[src/rtl/i2c_pkg.sv]
// Shared definitions for the two-requester I2C arbiter: requester count and
// FSM state encodings.
package i2c_pkg;

  localparam int unsigned NREQ = 2;

  typedef enum logic [1:0] {
    ST_IDLE  = 2'd0,
    ST_ISSUE = 2'd1,
    ST_WAIT  = 2'd2,
    ST_DONE  = 2'd3
  } state_e;

endpackage

[src/rtl/rr_arb2.sv]
// Two-way round-robin selector: a lone request always wins, and on a tie the
// requester that was not served last wins.
module rr_arb2
  import i2c_pkg::*;
(
  input  logic [NREQ-1:0] req,
  input  logic            last,
  output logic [NREQ-1:0] grant
);

  always_comb begin
    grant = req;
    if (req == 2'b11) begin
      grant = last ? 2'b01 : 2'b10;
    end
  end

endmodule

[src/rtl/i2c_arbiter.sv]
// Shares one byte-level I2C master between two requesters, handing out one
// transaction at a time with round-robin fairness and a transaction timeout.
module i2c_arbiter
  import i2c_pkg::*;
#(
  parameter int unsigned TIMEOUT = 500000,
  parameter int unsigned TO_W    = 20
) (
  input  logic            CLK_100MHz,
  input  logic            rst,
  input  logic [NREQ-1:0] req,
  input  logic [13:0]     req_addr,
  input  logic [NREQ-1:0] req_rw,
  input  logic [15:0]     req_wdata,
  output logic [NREQ-1:0] grant,
  output logic [NREQ-1:0] done,
  output logic [7:0]      rdata,
  output logic            err,
  output logic            busy,
  output logic [6:0]      m_addr,
  output logic [7:0]      m_data_in,
  output logic            m_rw,
  output logic            m_enable,
  input  logic [7:0]      m_data_out,
  input  logic            m_ready
);

  localparam logic [TO_W-1:0] TMR_LAST = TO_W'(TIMEOUT - 1);
  localparam logic [TO_W-1:0] TMR_ONE  = TO_W'(1);

  state_e            state_q, state_d;
  logic [NREQ-1:0]   grant_q, grant_d;
  logic [NREQ-1:0]   done_q, done_d;
  logic [7:0]        rdata_q, rdata_d;
  logic              err_q, err_d;
  logic              busy_q;
  logic [6:0]        m_addr_q, m_addr_d;
  logic [7:0]        m_data_q, m_data_d;
  logic              m_rw_q, m_rw_d;
  logic              m_en_q, m_en_d;
  logic [TO_W-1:0]   timer_q, timer_d;
  logic              last_q, last_d;

  logic [NREQ-1:0]   arb_grant;
  logic              win;

  rr_arb2 u_rr_arb2 (
    .req   (req),
    .last  (last_q),
    .grant (arb_grant)
  );

  assign win = arb_grant[1];

  always_comb begin
    state_d  = state_q;
    grant_d  = grant_q;
    done_d   = done_q;
    rdata_d  = rdata_q;
    err_d    = err_q;
    m_addr_d = m_addr_q;
    m_data_d = m_data_q;
    m_rw_d   = m_rw_q;
    m_en_d   = m_en_q;
    timer_d  = timer_q;
    last_d   = last_q;

    unique case (state_q)
      ST_IDLE: begin
        if ((|req) && m_ready) begin
          grant_d  = arb_grant;
          m_addr_d = win ? req_addr[13:7]  : req_addr[6:0];
          m_data_d = win ? req_wdata[15:8] : req_wdata[7:0];
          m_rw_d   = win ? req_rw[1]       : req_rw[0];
          m_en_d   = 1'b1;
          timer_d  = '0;
          state_d  = ST_ISSUE;
        end
      end
      ST_ISSUE: begin
        timer_d = timer_q + TMR_ONE;
        // The timeout wins over any m_ready activity in the same cycle.
        if (timer_q == TMR_LAST) begin
          m_en_d  = 1'b0;
          err_d   = 1'b1;
          done_d  = grant_q;
          state_d = ST_DONE;
        end else if (!m_ready) begin
          m_en_d  = 1'b0;
          state_d = ST_WAIT;
        end
      end
      ST_WAIT: begin
        timer_d = timer_q + TMR_ONE;
        if (timer_q == TMR_LAST) begin
          m_en_d  = 1'b0;
          err_d   = 1'b1;
          done_d  = grant_q;
          state_d = ST_DONE;
        end else if (m_ready) begin
          if (m_rw_q) begin
            rdata_d = m_data_out;
          end
          err_d   = 1'b0;
          done_d  = grant_q;
          state_d = ST_DONE;
        end
      end
      ST_DONE: begin
        done_d  = '0;
        grant_d = '0;
        last_d  = grant_q[1];
        state_d = ST_IDLE;
      end
      default: state_d = ST_IDLE;
    endcase
  end

  always_ff @(posedge CLK_100MHz or posedge rst) begin
    if (rst) begin
      state_q  <= ST_IDLE;
      grant_q  <= '0;
      done_q   <= '0;
      rdata_q  <= '0;
      err_q    <= 1'b0;
      busy_q   <= 1'b0;
      m_addr_q <= '0;
      m_data_q <= '0;
      m_rw_q   <= 1'b0;
      m_en_q   <= 1'b0;
      timer_q  <= '0;
      last_q   <= 1'b1;
    end else begin
      state_q  <= state_d;
      grant_q  <= grant_d;
      done_q   <= done_d;
      rdata_q  <= rdata_d;
      err_q    <= err_d;
      busy_q   <= (state_d != ST_IDLE);
      m_addr_q <= m_addr_d;
      m_data_q <= m_data_d;
      m_rw_q   <= m_rw_d;
      m_en_q   <= m_en_d;
      timer_q  <= timer_d;
      last_q   <= last_d;
    end
  end

  assign grant     = grant_q;
  assign done      = done_q;
  assign rdata     = rdata_q;
  assign err       = err_q;
  assign busy      = busy_q;
  assign m_addr    = m_addr_q;
  assign m_data_in = m_data_q;
  assign m_rw      = m_rw_q;
  assign m_enable  = m_en_q;

endmodule

[config.mk]
export PLATFORM = asap7
export DESIGN_NAME = i2c_arbiter
export DESIGN_NICKNAME = d
export VERILOG_FILES = /design/src/rtl/i2c_pkg.sv /design/src/rtl/rr_arb2.sv /design/src/rtl/i2c_arbiter.sv
export SDC_FILE = /design/constraint.sdc
export NUM_CORES = 1
export LEC_CHECK = 0
export ABC_AREA = 1
export BUFFER_PORTS_ARGS = -buffer_cell BUFx4_ASAP7_75t_R
export CAP_MARGIN = 10
export CORE_MARGIN = 1.2
export CORE_UTILIZATION = 62
export CORNER = BC
export CTS_BUF_LIST = BUFx4_ASAP7_75t_R
export DETAILED_ROUTE_END_ITERATION = 8
export GPL_ROUTABILITY_DRIVEN = 0
export GPL_TIMING_DRIVEN = 0
export HOLD_SLACK_MARGIN = 10.0
export PLACE_DENSITY = 0.89
export SYNTH_ARGS = -nofsm -noshare
export SYNTH_HDL_FRONTEND = slang
export SYNTH_SLANG_ARGS = --single-unit
[constraint.sdc]
# times in ps, capacitances in fF
create_clock -name CLK_100MHz -period 580 [get_ports CLK_100MHz]
set_clock_uncertainty 15 [all_clocks]
set_input_delay 29 -clock CLK_100MHz [delete_from_list [all_inputs] [get_ports CLK_100MHz]]
set_output_delay 29 -clock CLK_100MHz [all_outputs]
set_load 1 [all_outputs]
Yosys cells after proc, flatten, opt, wreduce, memory -nomap -nowiden. Index checks and enable logic that the tools add are counted.

Magnitude comparators: 0. Reduce and logical (&&, ||, !) cells: 17. Add/sub/neg operators: 1. Eq/ne operators: 10. Multiply operators: 0. Shift operators: 0. Div/mod/pow operators: 0. Mux-type cells: 28. Bitwise logic cells: 1.

Operators by type and width (number): one-hot mux 20 bit (2 select lines) (1); two-way mux 2 bit (11); adder 20 x 1 -> 20 bit, second input constant (1); equality test 20 x 19 -> 1 bit, second input constant (1); two-way mux 20 bit (1); two-way mux 1 bit (8); two-way mux 8 bit (1); one-hot mux 2 bit (4 select lines) (1); AND reduction 4 bit (2); nonzero test 2 bit (4); two-way mux 7 bit (1); equality test 2 bit, second input constant (3); inequality test 2 bit, second input constant (3); inequality test 3 bit, second input constant (2); one-hot mux 2 bit (3 select lines) (1); AND reduction 2 bit (3); AND reduction 3 bit (2); nonzero test 3 bit (2); one-hot mux 2 bit (2 select lines) (1); OR reduction 2 bit (2); one-hot mux 1 bit (3 select lines) (1); equality test 2 x 1 -> 1 bit, second input constant (1); logical NOT 2 bit (1); one-hot mux 1 bit (2 select lines) (1); other kinds (2) (2).

Flip-flop bits (word level): 54. Bits in latches: 0. Memory bits (writable): 0. Logic and storage cells: 69. Memories: 0. Input bits: 45. Output and inout bits: 31. Bits in read-only memories: 0.

Longest topological paths before layout. Gate-level depths: netlist of run 1.

Depth after elaboration: 5. Depth in mapped cells: 10. Depth with buffers taken out: 9.

By module. A second synthesis of run 1 with hierarchy kept.

Cell total of the unflattened synthesis: 359. Area, all modules: 49.310 um^2.

Modules (own cells, without submodules): i2c_arbiter (seq. area each 20.470 um^2, cells an instance 354, times used 1, area an instance 48.901 um^2); rr_arb2 (seq. area each 0.000 um^2, cells an instance 5, times used 1, area an instance 0.408 um^2).

Worst setup path after synthesis of run 1. Ideal clock, no wire load.

Path kind: reg-to-reg. From: register state_q[1]. To: register timer_q[1]. Slack: 360.3 ps. Path buffers: 0. Data arrival time: 190.0 ps. Data required time: 550.3 ps. Clock period less this slack: 219.7 ps. Library setup time: 14.7 ps. Cell stages (with the launch flop): 10. Cell sequence: DFFASRHQNx1 INVx2 NAND2x2 NAND2x2 INVx6 NOR2x2 NOR2x2 NAND2x1 AND2x2 OA21x2.

Longest elaborated chain between the ends: 4. Elaborated cells between the ends (all ways): 8. Those cells by class: eq/ne: 3; mux: 1; reduce/logical: 4.

RTL lines: start, declared (RTL line i2c_arbiter.sv:31) `state_e state_q, state_d;`; start signal, assigned (RTL line i2c_arbiter.sv:134) `state_q <= state_d;`; equality test 2 bit or equality test 2 x 1 -> 1 bit (tied branches) (RTL line i2c_arbiter.sv:68) `unique case (state_q)`; OR reduction 2 bit (no line); nonzero test 2 bit (no line); AND reduction 2 bit (no line); end signal, assigned (RTL line i2c_arbiter.sv:144) `timer_q <= timer_d;`; end, declared (RTL line i2c_arbiter.sv:41) `logic [TO_W-1:0] timer_q, timer_d;`.

Parallel ways exist; a longest one is shown, timed or not. A chain may end at the register's enable or synchronous reset.

Final worst setup path of run 1. Same ends and word-level chain as after synthesis.

==> flow_metrics.py, run 1 <==
metrics = {
    "worst_hold_path": {
        "hold_class": "input pin to flop",
    },
    "placement": {
        "dpl.hpwl_um": 788,
        "place.port_buffers": 73,
        "post-place-ws_ps": 345,
    },
    "final_layout": {
        "final_cell_mix": "BUFx4 (80), INVx1 (59), DFFASRHQNx1 (54), TIEHIx1 (54), NAND2x1 (46)",
        "fin_nets": 573,
        "final_layout_size_suffix_gt1_frac": 0.390,
        "fillers": 336,
        "diodes": 0,
        "area_growth_pct": 32.2,
        "final_common_cell": "BUFx4",
    },
    "detailed_routing": {
        "drtIter0Drc": 63,
        "first_pass_iters": 4,
        "via_per_inst": 6.33,
        "drtAntennaViolNets": 0,
        "wl_per_cell_um": 1.81,
        "drcViolationCount": 0,
        "wirelength_um": 1070,
        "vias": 3748,
    },
    "sta": {
        "setup_viol": 0,
        "relSlewSlack": 0.665,
        "finalSetupTns_ps": 0,
        "worst_pin_slew_ps": 107,
        "min_period_over_period": 0.414,
        "fin_ws_ps": 340,
        "finalHoldViolations": 0,
        "min_period_ps": 240,
        "fin_hold_ws_ps": 10.4,
        "drv_slew": 0,
        "rsz0062_at_grt": "no",
        "fmax_mhz": 4160,
    },
    "floorplanning": {
        "die_h_um": 11.2,
        "die-area_sq_um": 126,
        "chipWidth_um": 11.2,
        "io_pins": 76,
        "initial_utilization": 0.642,
        "coreArea_sq_um": 75.6,
        "rows": 32,
    },
    "critical_path": {
        "worstPathRequired_ps": 599,
        "cp.arrival_ps": 259,
        "end_kind": "flop",
        "crit_type": "flop to flop",
        "start_kind": "flop",
        "cp_max_fo": 10,
    },
    "yosys": {
        "yosysWarnings": 1,
        "seq_area_frac_synth": 0.422,
        "syn-instance-count": 356,
        "synth_area_sq_um": 48.5,
        "synth.avg_cell_area_sq_um": 0.136,
        "synthDistinctLibCells": 32,
        "ys_ff_latch": 54,
    },
    "clock_network": {
        "cts_made_buffers": 5,
        "cts_buffer_depth": 2,
        "cts_sinks": 54,
        "root_buffer": "BUFx4",
        "clock_latency_ps": 44,
        "htree_levels": 2,
        "cts_tree": "done",
        "cts_setup_buffers": 0,
        "path_clk_slew_ps": 22,
    },
    "global_routing": {
        "grt_max_degree": 24,
        "grt_pass1_vias": 3624,
        "grt_pass1_wl_um": 1750,
        "grtUsageTotal": 0.108,
        "grt_overflow_total": 0,
    },
    "power": {
        "vdd_drop_max_v": 0.00342,
        "power_leakage_nw": 32.3,
        "power.density_nw_per_um2": 9530,
    },
    "run": {
        "drv_cap": 0,
    },
    "outcome": {
        "status": "finished clean",
    },
}
[critical path, stage by stage (launching register included)]
cell and delay [ps]:
DFFASRHQNx1 62, INVx2 17, NAND2x2 12, NAND2x2 26
INVx6 15, NOR2x2 19, NOR2x2 14, NAND2x1 13
AND2x2 15, OA21x2 15
[path summary, 6_finish.rpt]
check,slack [ps],startpoint,end,cells past startpoint
max reg2reg,340,state_q[1]$_DFF_PP0_,timer_q[1]$_DFFE_PP0P_,9
max in group asynchronous,440,rst,state_q[1]$_DFF_PP0_,6
min in group asynchronous,21,rst,m_data_in[4]$_DFFE_PP0P_,4
min reg2reg,23,rdata[2]$_DFFE_PP0P_,rdata[2]$_DFFE_PP0P_,1
max,340,state_q[1]$_DFF_PP0_,timer_q[1]$_DFFE_PP0P_,9
min,10,m_data_out[6],rdata[6]$_DFFE_PP0P_,5
[cell usage after synthesis]
master	n	area, sq um
AND2x4	2	0.292
INVx6	1	0.117
AO21x1	22	1.92
DFFASRHQNx1	54	20.5
AND3x2	1	0.102
OA22x2	16	2.33
OA211x2	16	1.87
BUFx2	8	0.583
INVx4	2	0.175
AO32x1	1	0.117
NOR2x1	36	3.15
BUFx6f	1	0.146
OR2x2	1	0.0875
OAI21x1	19	2.22
INVx1	59	2.58
NAND3x1	9	1.44
BUFx3	3	0.262
AND3x4	1	0.204
NAND2x1	46	4.02
NOR2x2	6	0.875
TIEHIx1	1	0.0437
AND3x1	4	0.350
OR3x1	1	0.0875
AND4x1	3	0.306
OA21x2	12	1.22
INVx3	2	0.146
AOI21x1	10	1.17
NAND2x2	5	0.729
AOI211x1	1	0.175
AND2x2	8	0.700
NOR3x1	3	0.481
INVx2	2	0.117
[state kept, by name, indices dropped and copies added, names as in the netlist]
signal / count
busy: 1
done: 2
err: 1
grant: 2
last_q: 1
m_addr: 7
m_data_in: 8
m_enable: 1
m_rw: 1
rdata: 8
state_q: 2
timer_q: 20
[where the power goes]
group | switching [mW] | internal (mW) | leakage [nW] | total, mW
clock | 0.0412 | 0.0290 | 0.533 | 0.0702
sequential | 0.0288 | 0.191 | 6.05 | 0.220
combinational | 0.161 | 0.160 | 25.7 | 0.321
total | 0.231 | 0.380 | 32.3 | 0.611
[cells by family (layout without fill, tap and decap cells)]
| kind of cell | after synthesis | in the layout | synth area share |
|---|---|---|---|
| other | 1 | 54 | 0.000902 |
| DFF | 54 | 54 | 0.422 |
| AOI/OAI and AO/OA | 97 | 97 | 0.227 |
| and+or+nand+nor | 126 | 126 | 0.265 |
| buffers and inverters | 78 | 197 | 0.0851 |
[repair_timing]
action,in CTS,in global routing
resized for setup,0,0
endpoints found under the hold margin,44,1
hold buffers,36,1
[layout make-up]
class | count | area (sq um) | share of cell area
clock buffers | 7 | 0.714 | 0.0111
flip-flops and latches | 54 | 20.5 | 0.319
well taps | 64 | 1.87 | 0.0291
tie cells | 54 | 2.36 | 0.0369
plain buffers | 12 | 0.991 | 0.0155
inverters | 66 | 3.13 | 0.0489
repair buffers | 112 | 10.7 | 0.167
multi-input cells | 223 | 23.9 | 0.372
[metal layers]
layer	up-vias	global-route usage	wire length, um
M7	-	0	0
M6	0	0	0
M5	0	0.0393	53
M4	53	0.0279	97
M3	253	0.227	552
M2	2008	0.233	366
M1	1434	-	-
[through the flow]
step                      std cells  power, mW  cell area, sq um   util
after floorplan                 409      0.431              50.8      -
after global placement          546      0.532              60.1  0.796
after detailed placement        548      0.538              60.7  0.803
after CTS                       591      0.611              64.0  0.847
after global routing            592      0.633              64.1  0.848
final                           592      0.611              64.1  0.848
Power figures use the tool's default switching activity.
==> run 2, diff against run 1 <==
--- a/config.mk
+++ b/config.mk
@@ -9,14 +9,14 @@
 export BUFFER_PORTS_ARGS = -buffer_cell BUFx4_ASAP7_75t_R
 export CAP_MARGIN = 10
 export CORE_MARGIN = 1.2
-export CORE_UTILIZATION = 62
+export CORE_UTILIZATION = 57
 export CORNER = BC
 export CTS_BUF_LIST = BUFx4_ASAP7_75t_R
 export DETAILED_ROUTE_END_ITERATION = 8
 export GPL_ROUTABILITY_DRIVEN = 0
 export GPL_TIMING_DRIVEN = 0
 export HOLD_SLACK_MARGIN = 10.0
-export PLACE_DENSITY = 0.89
+export PLACE_DENSITY = 0.83
 export SYNTH_ARGS = -nofsm -noshare
 export SYNTH_HDL_FRONTEND = slang
 export SYNTH_SLANG_ARGS = --single-unit
==> constraint.sdc (replaced) <==
# times in ps, capacitances in fF
create_clock -name CLK_100MHz -period 230 [get_ports CLK_100MHz]
set_clock_uncertainty 15 [all_clocks]
set_input_delay 11.5 -clock CLK_100MHz [delete_from_list [all_inputs] [get_ports CLK_100MHz]]
set_output_delay 11.5 -clock CLK_100MHz [all_outputs]
set_load 1 [all_outputs]
==> run 2 against run 1 <==
  * Sequential cell count stayed put
  * Utilization is 4.0 points higher
  * Power grew to 2.8 times the previous value
  * Sequential share of layout area is 3.7 points lower
  * Setup slack worse by 340 ps
  * Sequential power grew to 2.5 times the previous value
  * Global-route usage is 0.69 points higher
  * First-iteration DRC count is 32% higher
  * Count of clock-buffer cells in the layout stayed put
  * Cell count is 19% higher
  * Maximum frequency is 6.4% higher
  * Combinational power grew to 3.0 times the previous value
  * Critical endpoint unchanged
  * Largest cell class unchanged
  * Highest routed layer is now M7
==> flow_metrics.py, run 2 (synthesis results as in run 1) <==
metrics = {
    "global_routing": {
        "grtUsageTotal": 0.115,
        "grt_pass1_vias": 4234,
        "grt_pass1_wl_um": 2010,
        "grt_overflow_total": 0,
        "grt_max_degree": 23,
    },
    "floorplanning": {
        "die_h_um": 11.6,
        "coreArea_sq_um": 81.8,
        "rows": 33,
        "initial_utilization": 0.593,
        "chipWidth_um": 11.6,
        "die-area_sq_um": 135,
        "io_pins": 76,
    },
    "sta": {
        "finalHoldViolations": 0,
        "min_period_ps": 226,
        "finalSetupTns_ps": 0,
        "setup_viol": 0,
        "relSlewSlack": 0.838,
        "fin_hold_ws_ps": 10.7,
        "fin_ws_ps": 4.15,
        "fmax_mhz": 4430,
        "min_period_over_period": 0.982,
        "drv_slew": 0,
        "worst_pin_slew_ps": 51.8,
    },
    "critical_path": {
        "cp_max_fo": 10,
        "rrSetupSlack_ps": 4,
        "crit_end": "timer_q[1]$_DFFE_PP0P_",
        "start_kind": "flop",
        "cp.arrival_ps": 244,
        "r2r_end": "timer_q[1]$_DFFE_PP0P_",
        "end_kind": "flop",
        "rr_worst_depth": 9,
        "timing.rr.start": "state_q[0]$_DFF_PP0_",
        "crit_type": "flop to flop",
        "crit_start": "state_q[0]$_DFF_PP0_",
        "worstPathRequired_ps": 249,
    },
    "placement": {
        "dpl_cell_area_sq_um": 60.7,
        "post-place-ws_ps": -4.86,
        "dp_cells": 550,
        "dpl.hpwl_um": 768,
        "place.port_buffers": 73,
    },
    "final_layout": {
        "fin_nets": 683,
        "final_core_utilization": 0.888,
        "finalInstanceArea_sq_um": 72.6,
        "final_layout_size_suffix_gt1_frac": 0.496,
        "diodes": 0,
        "finalNonFillerCells": 705,
        "largest_reg_flops": 20,
        "final_cell_mix": "BUFx2 (130), BUFx4 (80), INVx1 (59)",
        "largest-register": "timer_q",
        "area_growth_pct": 49.7,
        "final_common_cell": "BUFx2",
    },
    "power": {
        "pwr-share-seq": 0.325,
        "swShare": 0.381,
        "power_leakage_nw": 39.4,
        "pwr-share-clk": 0.110,
        "p_switching_uw": 645,
        "p_int_mw": 1.05,
        "power_frac_comb": 0.565,
        "vdd_drop_max_v": 0.00867,
        "power.density_nw_per_um2": 23400,
        "p_total_mw": 1.70,
    },
    "clock_network": {
        "clock_latency_ps": 44,
        "cts_resized": 0,
        "htree_levels": 2,
        "root_buffer": "BUFx4",
        "path_clk_slew_ps": 21,
        "cts_made_buffers": 5,
        "cts_buffer_depth": 2,
        "cts_tree": "done",
        "cts_sinks": 54,
    },
    "run": {
        "drv_cap": 0,
    },
    "worst_hold_path": {
        "hold_class": "input pin to flop",
    },
    "detailed_routing": {
        "wirelength_um": 1430,
        "vias": 4500,
        "drtAntennaViolNets": 0,
        "drtIter0Drc": 83,
        "drcViolationCount": 0,
        "first_pass_iters": 4,
        "wl_per_cell_um": 2.02,
        "via_per_inst": 6.38,
    },
    "outcome": {
        "status": "finished clean",
    },
}
run 2: cell types whose count changed in the layout (fill, tap and decap cells not counted):
| cell | delta |
|---|---|
| BUFx2 | +85 |
| BUFx3 | +24 |
| BUFx6f | +1 |
| BUFx12f | +1 |
| INVx3 | +1 |
| BUFx16f | -1 |
run 2: worst min path at each step:
stage,start,endpoint,depth (start not counted)
global placement,m_data_out[1],rdata[1]$_DFFE_PP0P_,3
detailed placement,m_data_out[1],rdata[1]$_DFFE_PP0P_,3
finish,req_wdata[7],m_data_in[7]$_DFFE_PP0P_,5
CTS,req_wdata[14],m_data_in[6]$_DFFE_PP0P_,4
floorplan,m_data_out[1],rdata[1]$_DFFE_PP0P_,2
global route,req_addr[2],m_addr[2]$_DFFE_PP0P_,5
run 2: critical path, cell delays in order, from the launching register on:
cell         delay, ps
DFFASRHQNx1         57
INVx3               15
NAND2x2             14
NAND2x2             20
INVx6               13
NOR2x2              19
NOR2x2              13
NAND2x1             12
AND2x2              15
OA21x2              15
run 2: power by group through the flow:
stage               clock network (mW)  logic, mW  registers (mW)
detailed placement                   0      0.790           0.565
finish                           0.186      0.957           0.552
floorplan                            0      0.529           0.559
global route                     0.193      0.989           0.558
global placement                     0      0.780           0.564
CTS                              0.188      0.875           0.550
run 2: routing by layer:
layer / global-route usage / routed length [um]
M5: 0.0398 / 63
M2: 0.228 / 412
M6: 0.000932 / 1
M3: 0.256 / 780
M4: 0.0279 / 161
M7: 0.00642 / 8
run 2: cell type report:
cell class	instances	area [sq um]
inverters	66	3.13
plain buffers	12	0.991
fillers	280	9.19
clock inverters	1	0.0729
flip-flops and latches	54	20.5
well taps	66	1.92
tie cells	54	2.36
repair buffers	222	19.1
multi-input cells	223	23.9
clock buffers	7	0.714
run 2: what timing repair did:
item                                    in CTS  in global routing
hold endpoints to repair                    53                  9
setup buffers                                4                 21
hold buffers                               113                  9
endpoints found under the setup margin       3                  6
pin swaps                                    1                  3
==> run 3, diff against run 2 <==
--- a/config.mk
+++ b/config.mk
@@ -5,7 +5,6 @@
 export SDC_FILE = /design/constraint.sdc
 export NUM_CORES = 1
 export LEC_CHECK = 0
-export ABC_AREA = 1
 export BUFFER_PORTS_ARGS = -buffer_cell BUFx4_ASAP7_75t_R
 export CAP_MARGIN = 10
 export CORE_MARGIN = 1.2
@@ -16,7 +15,7 @@
 export GPL_ROUTABILITY_DRIVEN = 0
 export GPL_TIMING_DRIVEN = 0
 export HOLD_SLACK_MARGIN = 10.0
-export PLACE_DENSITY = 0.83
+export PLACE_DENSITY = 0.84
 export SYNTH_ARGS = -nofsm -noshare
 export SYNTH_HDL_FRONTEND = slang
 export SYNTH_SLANG_ARGS = --single-unit
==> run 3 against run 2 <==
  * The run now ends with setup timing unresolved
  * Via count decreased by 3.2%
  * Sequential power increased by 3%
  * Non-clock buffer count decreased by 11
  * Power decreased by 6.8%
  * Critical path type unchanged
  * Highest routed layer unchanged
==> flow_metrics.py, run 3 <==
metrics = {
    "global_routing": {
        "grt_max_degree": 22,
        "grt_overflow_total": 0,
        "grt_pass1_wl_um": 1990,
        "grtUsageTotal": 0.126,
        "grt_pass1_vias": 4041,
    },
    "clock_network": {
        "path_clk_slew_ps": 23,
        "root_buffer": "BUFx4",
        "cts_sinks": 54,
        "clock_latency_ps": 44,
        "cts_buffer_depth": 2,
        "cts_tree": "done",
        "htree_levels": 2,
        "cts_made_buffers": 5,
    },
    "detailed_routing": {
        "drtIter0Drc": 100,
        "top_layer": "M7",
        "vias": 4358,
        "wl_m4_um": 167,
        "drcViolationCount": 0,
        "wl_m3_um": 765,
        "m2Wirelength_um": 363,
        "via_per_inst": 6.65,
        "first_pass_iters": 4,
        "drtAntennaViolNets": 0,
        "wl_per_cell_um": 2.11,
        "wirelength_um": 1390,
    },
    "run": {
        "drv_cap": 0,
    },
    "power": {
        "vdd_drop_max_v": 0.00678,
        "p_total_mw": 1.58,
        "power.density_nw_per_um2": 23800,
        "power_leakage_nw": 36.7,
    },
    "outcome": {
        "status": "finished with violations",
        "violations": "setup timing",
    },
    "final_layout": {
        "area_growth_pct": 52.3,
        "largest_reg_flops": 20,
        "largest-register": "timer_q",
        "fillers": 224,
        "diodes": 0,
        "final_core_utilization": 0.914,
        "finalNonFillerCells": 655,
        "final_cell_mix": "BUFx2 (130), BUFx4 (82), INVx1 (70)",
        "fin_nets": 638,
        "final_common_cell": "BUFx2",
        "final_layout_size_suffix_gt1_frac": 0.497,
    },
    "sta": {
        "min_period_ps": 234,
        "relSlewSlack": 0.602,
        "fin_hold_ws_ps": 8.98,
        "drv_slew": 0,
        "rsz0062_at_grt": "yes",
        "fmax_mhz": 4270,
        "min_period_over_period": 1.02,
        "worst_pin_slew_ps": 127,
        "finalHoldViolations": 0,
        "setup_viol": 2,
        "fin_ws_ps": -4.30,
    },
    "yosys": {
        "ys_ff_latch": 54,
        "synthFlopType": "DFFASRHQNx1",
        "synth.avg_cell_area_sq_um": 0.134,
        "synthDistinctLibCells": 29,
        "yosysWarnings": 1,
        "post-synth-top-count-cell": "INVx1",
        "synth_top_area_share": 0.469,
        "syn-instance-count": 325,
        "synth_area_leaders": "DFFASRHQNx1 (47%), INVx1 (7.0%), OA211x2 (5.3%)",
        "seq_area_frac_synth": 0.469,
        "ys_top_cells_by_count": "INVx1 (70), DFFASRHQNx1 (54), NAND2x1 (24)",
        "synth_area_sq_um": 43.7,
        "yosysTopAreaCell": "DFFASRHQNx1",
        "synthArstFlopShare": 1.00,
    },
    "critical_path": {
        "start_kind": "flop",
        "rrSetupSlack_ps": -4,
        "cpMaxStageDelayCell": "DFFASRHQNx1",
        "max_stage_delay_ps": 57,
        "crit_type": "flop to flop",
        "r2r_end": "timer_q[17]$_DFFE_PP0P_",
        "timing.rr.start": "timer_q[4]$_DFFE_PP0P_",
        "rr_worst_depth": 5,
        "end_kind": "flop",
        "worstPathCellList": "OR5x1 -> OR4x2 -> OR3x2 -> OA211x2 -> AO21x2",
        "cp_max_fo": 6,
        "worstPathRequired_ps": 255,
        "cp.arrival_ps": 259,
    },
    "floorplanning": {
        "die_h_um": 11.2,
        "chipWidth_um": 11.2,
        "io_pins": 76,
        "rows": 31,
        "die-area_sq_um": 124,
        "coreArea_sq_um": 72.8,
        "initial_utilization": 0.600,
    },
    "placement": {
        "dp_cells": 517,
        "dpl.hpwl_um": 739,
        "place.port_buffers": 75,
    },
    "worst_hold_path": {
        "hold_class": "input pin to async pin",
    },
}
## run 3: cell count changes after synthesis, sizes merged, moves of 6 or more
cell,delta
OR5,+6
NAND3,-8
AND3,+9
OAI21,-7
NAND2,-27
AOI21,+8
OR3,+18
OA22,-16
OR2,+7
AO21,-10
NOR2,-32
## run 3: cells by family after synthesis
kind of cell	share of synthesized area
AND/OR/NAND/NOR	0.215
buffers and inverters	0.0952
AO/OA/AOI/OAI	0.209
flip-flops	0.469
XOR/XNOR	0.0110
other	0.00100
## run 3: worst max path at each step
stage               slack, ps                       to                    from  depth (start not counted)
floorplan                -0.8  timer_q[17]$_DFFE_PP0P_  timer_q[0]$_DFFE_PP0P_                          5
global placement          -10  timer_q[17]$_DFFE_PP0P_  timer_q[0]$_DFFE_PP0P_                          5
global route               -4  timer_q[17]$_DFFE_PP0P_  timer_q[4]$_DFFE_PP0P_                          5
CTS                         4  timer_q[17]$_DFFE_PP0P_  timer_q[0]$_DFFE_PP0P_                          5
detailed placement        -11  timer_q[17]$_DFFE_PP0P_  timer_q[0]$_DFFE_PP0P_                          5
finish                     -4  timer_q[17]$_DFFE_PP0P_  timer_q[4]$_DFFE_PP0P_                          5
## run 3: repair_timing
action,in CTS,in global routing
hold endpoints to repair,49,7
resized for setup,2,5
setup buffers,10,1
setup endpoints to repair,13,23
hold buffers,109,11
pin swaps,1,1
## run 3: per-stage QoR
| step | setup slack (ps) | area (sq um) | TNS (ps) |
|---|---|---|---|
| 5_1_grt | -4.48 | 66.5 | -13.6 |
| 3_5_place_dp | -10.9 | 55.9 | -32.9 |
| 2_1_floorplan | -0.824 | 46.0 | -1.56 |
| 6_report | -4.30 | 66.5 | -5.46 |
| 3_3_place_gp | -9.79 | 55.4 | -28.2 |
| 4_1_cts | 4.01 | 65.5 | 0 |
## run 3: layout make-up
cell class | count | area, sq um | share of cell area
Tap cell | 62 | 1.81 | 0.0272
Tie cell | 54 | 2.36 | 0.0355
Inverter | 70 | 3.06 | 0.0461
Timing Repair Buffer | 208 | 17.8 | 0.268
Buffer | 15 | 1.17 | 0.0175
Multi-Input combinational cell | 185 | 19.1 | 0.287
Clock buffer | 7 | 0.714 | 0.0107
Sequential cell | 54 | 20.5 | 0.308
## run 3: worst max-delay path, delay by kind of cell (launching register included)
family	cells	cell delay, ps
flip-flops	1	57
AO/OA/AOI/OAI	2	45
AND/OR/NAND/NOR	3	111
## run 3: layer usage
metal  track usage  vias up
M1               -     1546
M2           0.231     2283
M3           0.305      442
M4          0.0296       83
M5          0.0357        2
M6               0        2
M7               0        -
## run 3: power breakdown
part | internal, mW | switching, mW | leakage, nW
sequential | 0.480 | 0.0895 | 6.14
clock | 0.0732 | 0.107 | 0.533
combinational | 0.456 | 0.374 | 30.0
total | 1.01 | 0.570 | 36.7
